[config.mk]
export PLATFORM = asap7
export DESIGN_NAME = instr_fetch
export DESIGN_NICKNAME = d
export VERILOG_FILES = /design/src/rtl/cpu_pkg.sv /design/src/rtl/fetch_timer.sv /design/src/rtl/instr_fetch.sv
export SDC_FILE = /design/constraint.sdc
export NUM_CORES = 1
export LEC_CHECK = 0
export BUFFER_PORTS_ARGS = -buffer_cell BUFx2_ASAP7_75t_R
export CAP_MARGIN = 15
export CORE_AREA = 1 1 8.4 8.6
export CORNER = TC
export CTS_BUF_LIST = BUFx4_ASAP7_75t_R BUFx8_ASAP7_75t_R
export CTS_CLUSTER_SIZE = 12
export DETAILED_ROUTE_END_ITERATION = 7
export DIE_AREA = 0 0 9.4 9.6
export PLACE_DENSITY = 0.77
export SETUP_SLACK_MARGIN = 40.0
export SLEW_MARGIN = 40
export SYNTH_ARGS = -nofsm -noshare
export SYNTH_HDL_FRONTEND = slang
export SYNTH_HIERARCHICAL = 1
export SYNTH_MINIMUM_KEEP_SIZE = 0
export SYNTH_SLANG_ARGS = --single-unit
[constraint.sdc]
# times in ps, capacitances in fF
create_clock -name clk -period 365 [get_ports clk]
set_clock_uncertainty 20 [all_clocks]
set_input_delay 54.75 -clock clk [delete_from_list [all_inputs] [get_ports clk]]
set_output_delay 54.75 -clock clk [all_outputs]
set_load 5 [all_outputs]
[src/rtl/cpu_pkg.sv]
// Shared definitions for the 16-bit multi-cycle CPU: default widths,
// the reset PC and the fetch-stage state encoding.
package cpu_pkg;

   localparam int unsigned CPU_ADDR_W   = 8;
   localparam int unsigned CPU_DATA_W   = 16;
   localparam int unsigned CPU_RESET_PC = 0;

   typedef enum logic [1:0] {
      FETCH_IDLE   = 2'd0,
      FETCH_REQ    = 2'd1,
      FETCH_HALTED = 2'd2
   } fetch_state_e;

endpackage

[src/rtl/fetch_timer.sv]
// Clear/enable up-counter that bounds how long a fetch waits for mem_ack.
// tc is high while the count sits at TIMEOUT-1, i.e. on the last allowed
// waiting cycle.
module fetch_timer #(
   parameter int unsigned TIMEOUT = 15
) (
   input  logic clk,
   input  logic rst,
   input  logic clr,
   input  logic en,
   output logic tc
);

   localparam int unsigned CNT_W = $clog2(TIMEOUT + 1);
   localparam logic [CNT_W-1:0] TC_VAL = CNT_W'(TIMEOUT - 1);

   logic [CNT_W-1:0] cnt_q;
   logic [CNT_W-1:0] cnt_d;

   // Next count: clear wins over enable, otherwise hold.
   always_comb begin
      // NOTE: every always_comb output gets a default first so no path can infer a latch.
      cnt_d = cnt_q;
      if (clr) begin
         cnt_d = '0;
      end else if (en) begin
         cnt_d = cnt_q + CNT_W'(1);
      end
   end

   // Count register.
   always_ff @(posedge clk or negedge rst) begin
      // NOTE: state flops use non-blocking assignments so all flops update together at the edge.
      if (!rst) begin
         cnt_q <= '0;
      end else begin
         cnt_q <= cnt_d;
      end
   end

   assign tc = (cnt_q == TC_VAL);

endmodule

[src/rtl/instr_fetch.sv]
// Instruction fetch stage: owns the PC, runs the request/ack handshake with
// instruction memory and hands each fetched word to the IR with a one-cycle
// ins_valid pulse. A fetch that waits TIMEOUT cycles without an ack is
// abandoned with a one-cycle fetch_err pulse. halt is sticky until reset.
module instr_fetch
   import cpu_pkg::*;
#(
   parameter int unsigned ADDR_W   = CPU_ADDR_W,
   parameter int unsigned DATA_W   = CPU_DATA_W,
   parameter int unsigned RESET_PC = CPU_RESET_PC,
   parameter int unsigned TIMEOUT  = 15
) (
   input  logic              clk,
   input  logic              rst,
   input  logic              fetch_go,
   input  logic              pc_ld,
   input  logic [ADDR_W-1:0] pc_ld_val,
   input  logic              halt,
   output logic              mem_req,
   output logic [ADDR_W-1:0] mem_addr,
   input  logic              mem_ack,
   input  logic [DATA_W-1:0] mem_rdata,
   output logic [DATA_W-1:0] ins,
   output logic              ins_valid,
   output logic [ADDR_W-1:0] pc_out,
   output logic              busy,
   output logic              halted,
   output logic              fetch_err
);

   fetch_state_e      state_q, state_d;
   logic [ADDR_W-1:0] pc_q, pc_d;
   logic [DATA_W-1:0] ins_q, ins_d;
   logic              ins_valid_q, ins_valid_d;
   logic              fetch_err_q, fetch_err_d;
   logic              halt_pend_q, halt_pend_d;
   logic              timer_clr;
   logic              timer_en;
   logic              timer_tc;

   // The timer sits at zero outside REQ and counts each REQ cycle without an ack.
   assign timer_clr = (state_q != FETCH_REQ);
   assign timer_en  = (state_q == FETCH_REQ) && !mem_ack && !timer_tc;

   fetch_timer #(
      .TIMEOUT (TIMEOUT)
   ) u_fetch_timer (
      .clk (clk),
      .rst (rst),
      .clr (timer_clr),
      .en  (timer_en),
      .tc  (timer_tc)
   );

   // Next-state, PC, instruction latch and pulse generation.
   always_comb begin
      state_d     = state_q;
      pc_d        = pc_q;
      ins_d       = ins_q;
      ins_valid_d = 1'b0;
      fetch_err_d = 1'b0;
      halt_pend_d = halt_pend_q;
      unique case (state_q)
         FETCH_IDLE: begin
            if (halt) begin
               state_d = FETCH_HALTED;
            end else begin
               // A simultaneous load and go fetches from the loaded target.
               if (pc_ld) begin
                  pc_d = pc_ld_val;
               end
               if (fetch_go) begin
                  state_d = FETCH_REQ;
               end
            end
         end
         FETCH_REQ: begin
            // A halt during a fetch waits until that fetch completes or aborts.
            halt_pend_d = halt_pend_q | halt;
            if (mem_ack) begin
               ins_d       = mem_rdata;
               ins_valid_d = 1'b1;
               pc_d        = pc_q + ADDR_W'(1);
               state_d     = (halt_pend_q || halt) ? FETCH_HALTED : FETCH_IDLE;
            end else if (timer_tc) begin
               fetch_err_d = 1'b1;
               state_d     = (halt_pend_q || halt) ? FETCH_HALTED : FETCH_IDLE;
            end
         end
         FETCH_HALTED: begin
            state_d = FETCH_HALTED;
         end
         default: begin
            state_d = FETCH_IDLE;
         end
      endcase
   end

   // State and datapath registers.
   always_ff @(posedge clk or negedge rst) begin
      // NOTE: ins is a single word register, not a memory, so it is reset to a known zero.
      if (!rst) begin
         state_q     <= FETCH_IDLE;
         pc_q        <= ADDR_W'(RESET_PC);
         ins_q       <= '0;
         ins_valid_q <= 1'b0;
         fetch_err_q <= 1'b0;
         halt_pend_q <= 1'b0;
      end else begin
         state_q     <= state_d;
         pc_q        <= pc_d;
         ins_q       <= ins_d;
         ins_valid_q <= ins_valid_d;
         fetch_err_q <= fetch_err_d;
         halt_pend_q <= halt_pend_d;
      end
   end

   // Handshake and status outputs decode state directly so reset drops them at once.
   assign mem_req   = (state_q == FETCH_REQ);
   assign busy      = (state_q == FETCH_REQ);
   assign halted    = (state_q == FETCH_HALTED);
   assign mem_addr  = pc_q;
   assign pc_out    = pc_q;
   assign ins       = ins_q;
   assign ins_valid = ins_valid_q;
   assign fetch_err = fetch_err_q;

endmodule
==> metrics, run 1 <==
result of the run=completed; number of instances in the synthesized netlist=193; number of vias per cell=5.92; Iter 0 DRT Violations=52; final worst slack=47.3 ps; Leak=0.0234 uW; most used flip-flop cell after synthesis=DFFASRHQNx1_ASAP7_75t_R; number of I/O port buffers=66; overflow left after global routing=0; wire length after detailed routing=~550 um; list of cells traversed by the critical path=BUFx3, INVx2, AND2x2, BUFx2; final weighted congestion in routability-driven placement=0.519; HPWL after DPL=~400 um; Min-Delay Endpoint=ins[13]; class of the most critical setup path=flip-flop to output pin; antenna-violating nets left=0; antenna cell count=0; number of max-slew violations in the final report=0; worst reg-to-reg path cell count=8; Relative slew margins=56.1%; Critical path buffers and inverters=3; I/O pin count=67; worst IR drop on VDD=3310 uV; worst reg2reg path startpoint=state_q[0]; cell at the slowest stage of the critical path=DFFASRHQNx1_ASAP7_75t_R; Finished Core Util=66.0%; total negative slack=0 ps; Die X=9.40 um; first-pass detailed-route iteration total=3; PD cells=about 17,000 mW/mm2; sequential element share of the synthesized area=47.3%; Setup Viol. Count Final=0; pin count of the biggest net entering global routing=34; core area=53.5 um2; area fraction of the dominant cell type after synthesis=47.3%; hold_ws=between 1.5 and 2 ps; post-route M2 wirelength=192 um; setup repair after global routing missed its margin=false; number of nets in the final layout=332; Starting Density=49.4%; Clock Tree Buf Depth=2; launch instance of the worst min-delay path=mem_rdata[13]; area leader, netlist=DFFASRHQNx1_ASAP7_75t_R; critical register-to-register path endpoint=u_fetch_timer/cnt_q[3]; Yosys Warn Count=33; routed length per placed instance=1.54 um; hold crit path type=input pin to flip-flop; endpoint kind of the worst setup timing path=output pin; Skew-Pair Late Insertion Delay=54 ps; number of maximum-capacitance violations=0; Die Footprint=90.2 um2; delay contributed by the slowest stage of the critical path=68 ps; post-place instance area=33.1 um2; top achievable clock speed=3150 MHz; clk sink count=33; global router's overall resource usage=just under 8%; post-synthesis sequential element count=33; proportion of layout cells with a drive suffix above 1=39.9%; worst setup slack after placement=slightly below 70 ps; sort of element at the start of the critical path=flip-flop; M4 Wirelength=78 um; count of cell types in the netlist=35; CTS tree=built; Required @ worst endpoint=around 290 ps; final cell area excluding filler cells=35.4 um2; top post-synthesis cells by area=DFFASRHQNx1_ASAP7_75t_R, AO21x1_ASAP7_75t_R, NOR2x1_ASAP7_75t_R, INVx1_ASAP7_75t_R, BUFx2_ASAP7_75t_R; kind of cell adding the most delay to the critical path=buffers and inverters; via count of the first global-routing pass=1,945; wire length of the first global-routing pass=884 um; number of buffers created by CTS=5; minimum period implied by the final worst setup slack=318 ps; number of vias after detailed routing=2,114; worst hold path stage count=2; Die Y=9.60 um; worst path arrival time=243 ps; Area growth syn-to-layout=33.7%; number of rows created at floorplan=27; Routed M3 length=about 250 um; critical path fanouts, max=12; clock transition time at the flip-flop clock pins of the worst setup and hold paths=21 ps; final cycle utilization of the critical path=87.0%; mean area per synthesized cell=0.137 um2; timing startpoint of the critical path=state_q[1]; netlist area before placement=26.4 um2; measured slew at the worst slew-check pin=141 ps; r2r setup slk=between 60 and 70 ps; H-tree depth=2; # DRC=0; Synth async-reset ratio=100%; CTS root buf=BUFx4_ASAP7_75t_R; count of final hold-check violations=0
==> logic make-up (layout without fill, tap and decap cells) <==
logic type,after synthesis,in the layout,synth area share (%)
buffers and inverters,57,136,12.3
flip-flops,33,33,47.3
AO/OA/AOI/OAI,48,48,21.2
XOR/XNOR,1,1,0.606
AND/OR/NAND/NOR,52,52,18.2
other,2,33,0.331
==> routing by layer <==
metal	global-route usage, %	part of all wire [%]	up-vias
M1	-	-	815
M2	16.0	35	1124
M3	15.4	46	145
M4	3.56	14	30
M5	2.87	4.5	0
M6	0	0	0
M7	0	0	-
==> sequential cells by signal, summed over array words and instances, names as in the netlist <==
signal,cells
halt_pend_q,1
ins_valid,1
mem_addr,8
state_q,2
ins,16
u_fetch_timer/cnt_q,4
fetch_err,1
==> cells in the mapped netlist, drive strengths merged (3+ instances only) <==
| cell | instances |
|---|---|
| INV | 40 |
| OA21 | 4 |
| AND2 | 4 |
| OR4 | 6 |
| AO21 | 25 |
| BUF | 17 |
| DFFASRHQN | 33 |
| OAI22 | 3 |
| AOI22 | 3 |
| NOR2 | 20 |
| AND3 | 8 |
| OR3 | 6 |
==> worst max path at each step <==
stage | endpoint | slack, ps | cells after the start
floorplan | u_fetch_timer/cnt_q[3] | 88 | 8
global placement | u_fetch_timer/cnt_q[3] | 73 | 7
detailed placement | u_fetch_timer/cnt_q[3] | 68 | 7
CTS | halted | 37 | 4
global route | halted | 40 | 4
finish | halted | 47 | 4
==> cell type report <==
class                   count  area, um2
multi-input cells         101       10.6
clock buffers               7      0.787
well taps                  54       1.57
clock inverters             1     0.0729
repair buffers             88       6.50
inverters                  40       1.87
tie cells                  33       1.44
flip-flops and latches     33       12.5
fillers                   296       18.2
==> layout by cell type (no fill, tap or decap), types with 3 or more instances in the layout <==
master	instances
TIEHIx1_ASAP7_75t_R	33
INVx2_ASAP7_75t_R	4
NOR2x1_ASAP7_75t_R	20
OA21x2_ASAP7_75t_R	4
BUFx4_ASAP7_75t_R	6
BUFx2_ASAP7_75t_R	82
AND3x1_ASAP7_75t_R	8
AO21x1_ASAP7_75t_R	23
BUFx3_ASAP7_75t_R	6
OR4x1_ASAP7_75t_R	5
AOI22x1_ASAP7_75t_R	3
OAI22x1_ASAP7_75t_R	3
INVx1_ASAP7_75t_R	35
OR3x1_ASAP7_75t_R	6
DFFASRHQNx1_ASAP7_75t_R	33
AND2x2_ASAP7_75t_R	4
==> metrics by stage <==
step | total power, uW | std cells
finish | 595 | 357
global route | 616 | 357
CTS | 596 | 356
detailed placement | 517 | 330
global placement | 514 | 330
floorplan | 446 | 224
==> where the power goes <==
part | internal (uW) | switching, uW | leakage [uW]
logic | 122 | 196 | 0.0166
clock network | 39.7 | 35.6 | 0.00103
registers | 164 | 38.3 | 0.00573
total | 326 | 269 | 0.0234
==> timing repair <==
action | 4_1_cts | 5_1_grt
pin swaps | 1 | 0
gates resized for setup | 1 | 0
endpoints found under the hold margin | 16 | 0
hold buffers | 16 | 0
setup endpoints to repair | 3 | 1
setup buffers | 2 | 1
Power figures use the tool's default switching activity.
==> inputs of run 2 (changes only) <==
BUFFER_PORTS_ARGS = not set   (was -buffer_cell BUFx2_ASAP7_75t_R)
DONT_BUFFER_PORTS = 1   (was not set)
PLACE_DENSITY = not set   (was 0.77)
PLACE_DENSITY_LB_ADDON = 0.15   (was not set)
==> run 2 against run 1 <==
Against the previous run: routed wire length grew 1.5%; via count shrank 7.8%; fmax up 1.0%; combinational power down 12%; largest power group unchanged; highest routed layer unchanged; cell count decreased by 12%; sequential power is essentially flat.
==> metrics, run 2 (synthesized netlist as in run 1, its figures left out) <==
measured slew at the worst slew-check pin=148 ps (+7.93 ps); footprint of the flip-flops and latches=12.5 um2 (unchanged); H-tree depth=2 (unchanged); minimum period implied by the final worst setup slack=315 ps (-3.21 ps); final worst slack=50.5 ps (+3.21 ps); number of buffers created by CTS=5 (unchanged); sort of element at the start of the critical path=flip-flop; PD cells=17,400 mW/mm2 (+3.2%); number of rows created at floorplan=27 (unchanged); number of vias per cell=6.19 (+4.5%); Required @ worst endpoint=290 ps (about the same); wire length of the first global-routing pass=874 um (-1.1%); max reg flops=16 (unchanged); Starting Density=49.4% (unchanged); endpoint kind of the worst setup timing path=output pin; worst reg2reg path startpoint=state_q[0]; core area=53.5 um2 (unchanged); overflow left after global routing=0 (unchanged); timing startpoint of the critical path=state_q[0]; CTS tree=built; count of final hold-check violations=0 (unchanged); routed length per placed instance=1.77 um (+15%); # DRC=0 (unchanged); Finished Core Util=60.3% (-5.7 points); antenna cell count=0 (unchanged); Iter 0 DRT Violations=59 (+13%); hold crit path type=input pin to flip-flop; number of max-slew violations in the final report=0 (unchanged); critical path fanouts, max=17 (+5); Net Sw Power=263 uW (-2.5%); number of maximum-capacitance violations=0 (unchanged); final cycle utilization of the critical path=86.2% (-0.88 points); HPWL after DPL=390 um (-2.4%); Skew-Pair Late Insertion Delay=54 ps (about the same); class of the most critical setup path=flip-flop to output pin; I/O pin count=67 (unchanged); first-pass detailed-route iteration total=2 (-1); worst reg-to-reg path cell count=6 (-2); number of nets in the final layout=290 (-13%); pin count of the biggest net entering global routing=34 (unchanged); count of placed standard cells in the final layout, fillers left out=315 (-12%); Die Footprint=90.2 um2 (unchanged); Die X=9.40 um (unchanged); M2 Use GR=15.2% (-0.83 points); Area growth syn-to-layout=22.1%; total negative slack=0 ps (unchanged); setup repair after global routing missed its margin=false; proportion of layout cells with a drive suffix above 1=29.9% (-10 points); Switching Fraction=46.8% (+1.6 points); top achievable clock speed=3180 MHz (+1.0%); Seq pwr share=36.6% (+2.6 points); commonest non-fill, non-tap cell in the layout=BUFx2_ASAP7_75t_R; number of vias after detailed routing=1,949 (-7.8%); number of inserted filler cells in the final layout=279 (-5.7%); wire length after detailed routing=558 um (+1.5%); Die Y=9.60 um (unchanged); busiest metal layer after global routing=M3; worst path arrival time=240 ps (-3 ps); Setup Viol. Count Final=0 (unchanged); clock group share of total power=13.5% (+0.8 points); multi-input gate area in the final layout=10.6 um2 (unchanged); cell internal pwr=298 uW (-8.4%); CTS root buf=BUFx4_ASAP7_75t_R; antenna-violating nets left=0 (unchanged); number of I/O port buffers=0 (-100%); clock transition time at the flip-flop clock pins of the worst setup and hold paths=21 ps (about the same); Leak=0.0202 uW (-14%); final weighted congestion in routability-driven placement=0.530 (+2.0%); worst setup slack after placement=86.3 ps (+18.6 ps); global router's overall resource usage=7.75% (+0.026 points); Relative slew margins=53.6% (-2.5 points); clk sink count=33 (unchanged); launch instance of the worst min-delay path=mem_rdata[0]; worst IR drop on VDD=3150 uV (-4.9%); placed cells=267 (-19%); Global Route M4 Usage=4.47% (+0.91 points); Comb pwr share=49.9% (-3.5 points); GRT M3 Usage=15.3% (-0.036 points); via count of the first global-routing pass=1,852 (-4.8%); Clock Tree Buf Depth=2 (unchanged); result of the run=completed; most frequent cells in the layout=BUFx2_ASAP7_75t_R, INVx1_ASAP7_75t_R, DFFASRHQNx1_ASAP7_75t_R, TIEHIx1_ASAP7_75t_R, AO21x1_ASAP7_75t_R; worst hold path stage count=2 (unchanged)
## run 2: cell count changes in the layout (fill, tap and decap cells not counted), sizes merged
cell	before	now
BUF	95	53
## run 2: final cells by class
cell class / count / share of cell area (%)
tie: 33 / 4.47
sequential: 33 / 38.7
timing repair buffer: 46 / 10.7
clock inverter: 1 / 0.226
tap: 54 / 4.88
clock buffer: 7 / 2.44
multi-input combinational: 101 / 32.8
inverter: 40 / 5.78
## run 2: critical path, stage by stage (launching register included)
cell and delay, ps:
DFFASRHQNx1_ASAP7_75t_R 77, INVx5_ASAP7_75t_R 28, NAND2x2_ASAP7_75t_R 12, BUFx3_ASAP7_75t_R 33, INVx3_ASAP7_75t_R 32
## run 2: metrics by stage
stage / instance area, um2 / hold slack [ps] / total power [uW]
finish: 32.3 / 1.63 / 561
global route: 32.3 / 0.0236 / 580
CTS: 32.1 / 0.131 / 563
detailed placement: 28.5 / 14.1 / 457
global placement: 28.5 / 14.2 / 454
floorplan: 27.8 / 13.6 / 446
## run 2: power groups by stage
stage / sequential (uW) / clock [uW] / combinational (uW)
after floorplan: 201 / 0 / 245
after global placement: 207 / 0 / 247
after detailed placement: 208 / 0 / 249
after CTS: 205 / 77.1 / 280
after global routing: 209 / 79.5 / 292
final: 205 / 75.9 / 280
## run 2: final timing paths
| check | end | slack [ps] |
|---|---|---|
| setup / recovery | busy | 50 |
| hold / removal | ins[0] | 2 |
| setup reg to reg | ins[1] | 76 |
| hold reg to reg | mem_addr[4] | 49 |
| max in group asynchronous | ins[8] | 289 |
| min in group asynchronous | mem_addr[6] | 3 |
## run 2: what timing repair did
item	4_1_cts	5_1_grt
resized for setup	0	1
hold buffers	38	2
setup buffers	0	0
endpoints found under the hold margin	55	2
setup endpoints to repair	0	2
## run 2: layer usage
| layer | share of wire, % | wire length (um) | vias up |
|---|---|---|---|
| M1 | - | - | 731 |
| M2 | 33 | 186 | 1035 |
| M3 | 47 | 263 | 136 |
| M4 | 13 | 75 | 47 |
| M5 | 5.7 | 32 | 0 |
| M6 | 0 | 0 | 0 |
| M7 | 0 | 0 | - |
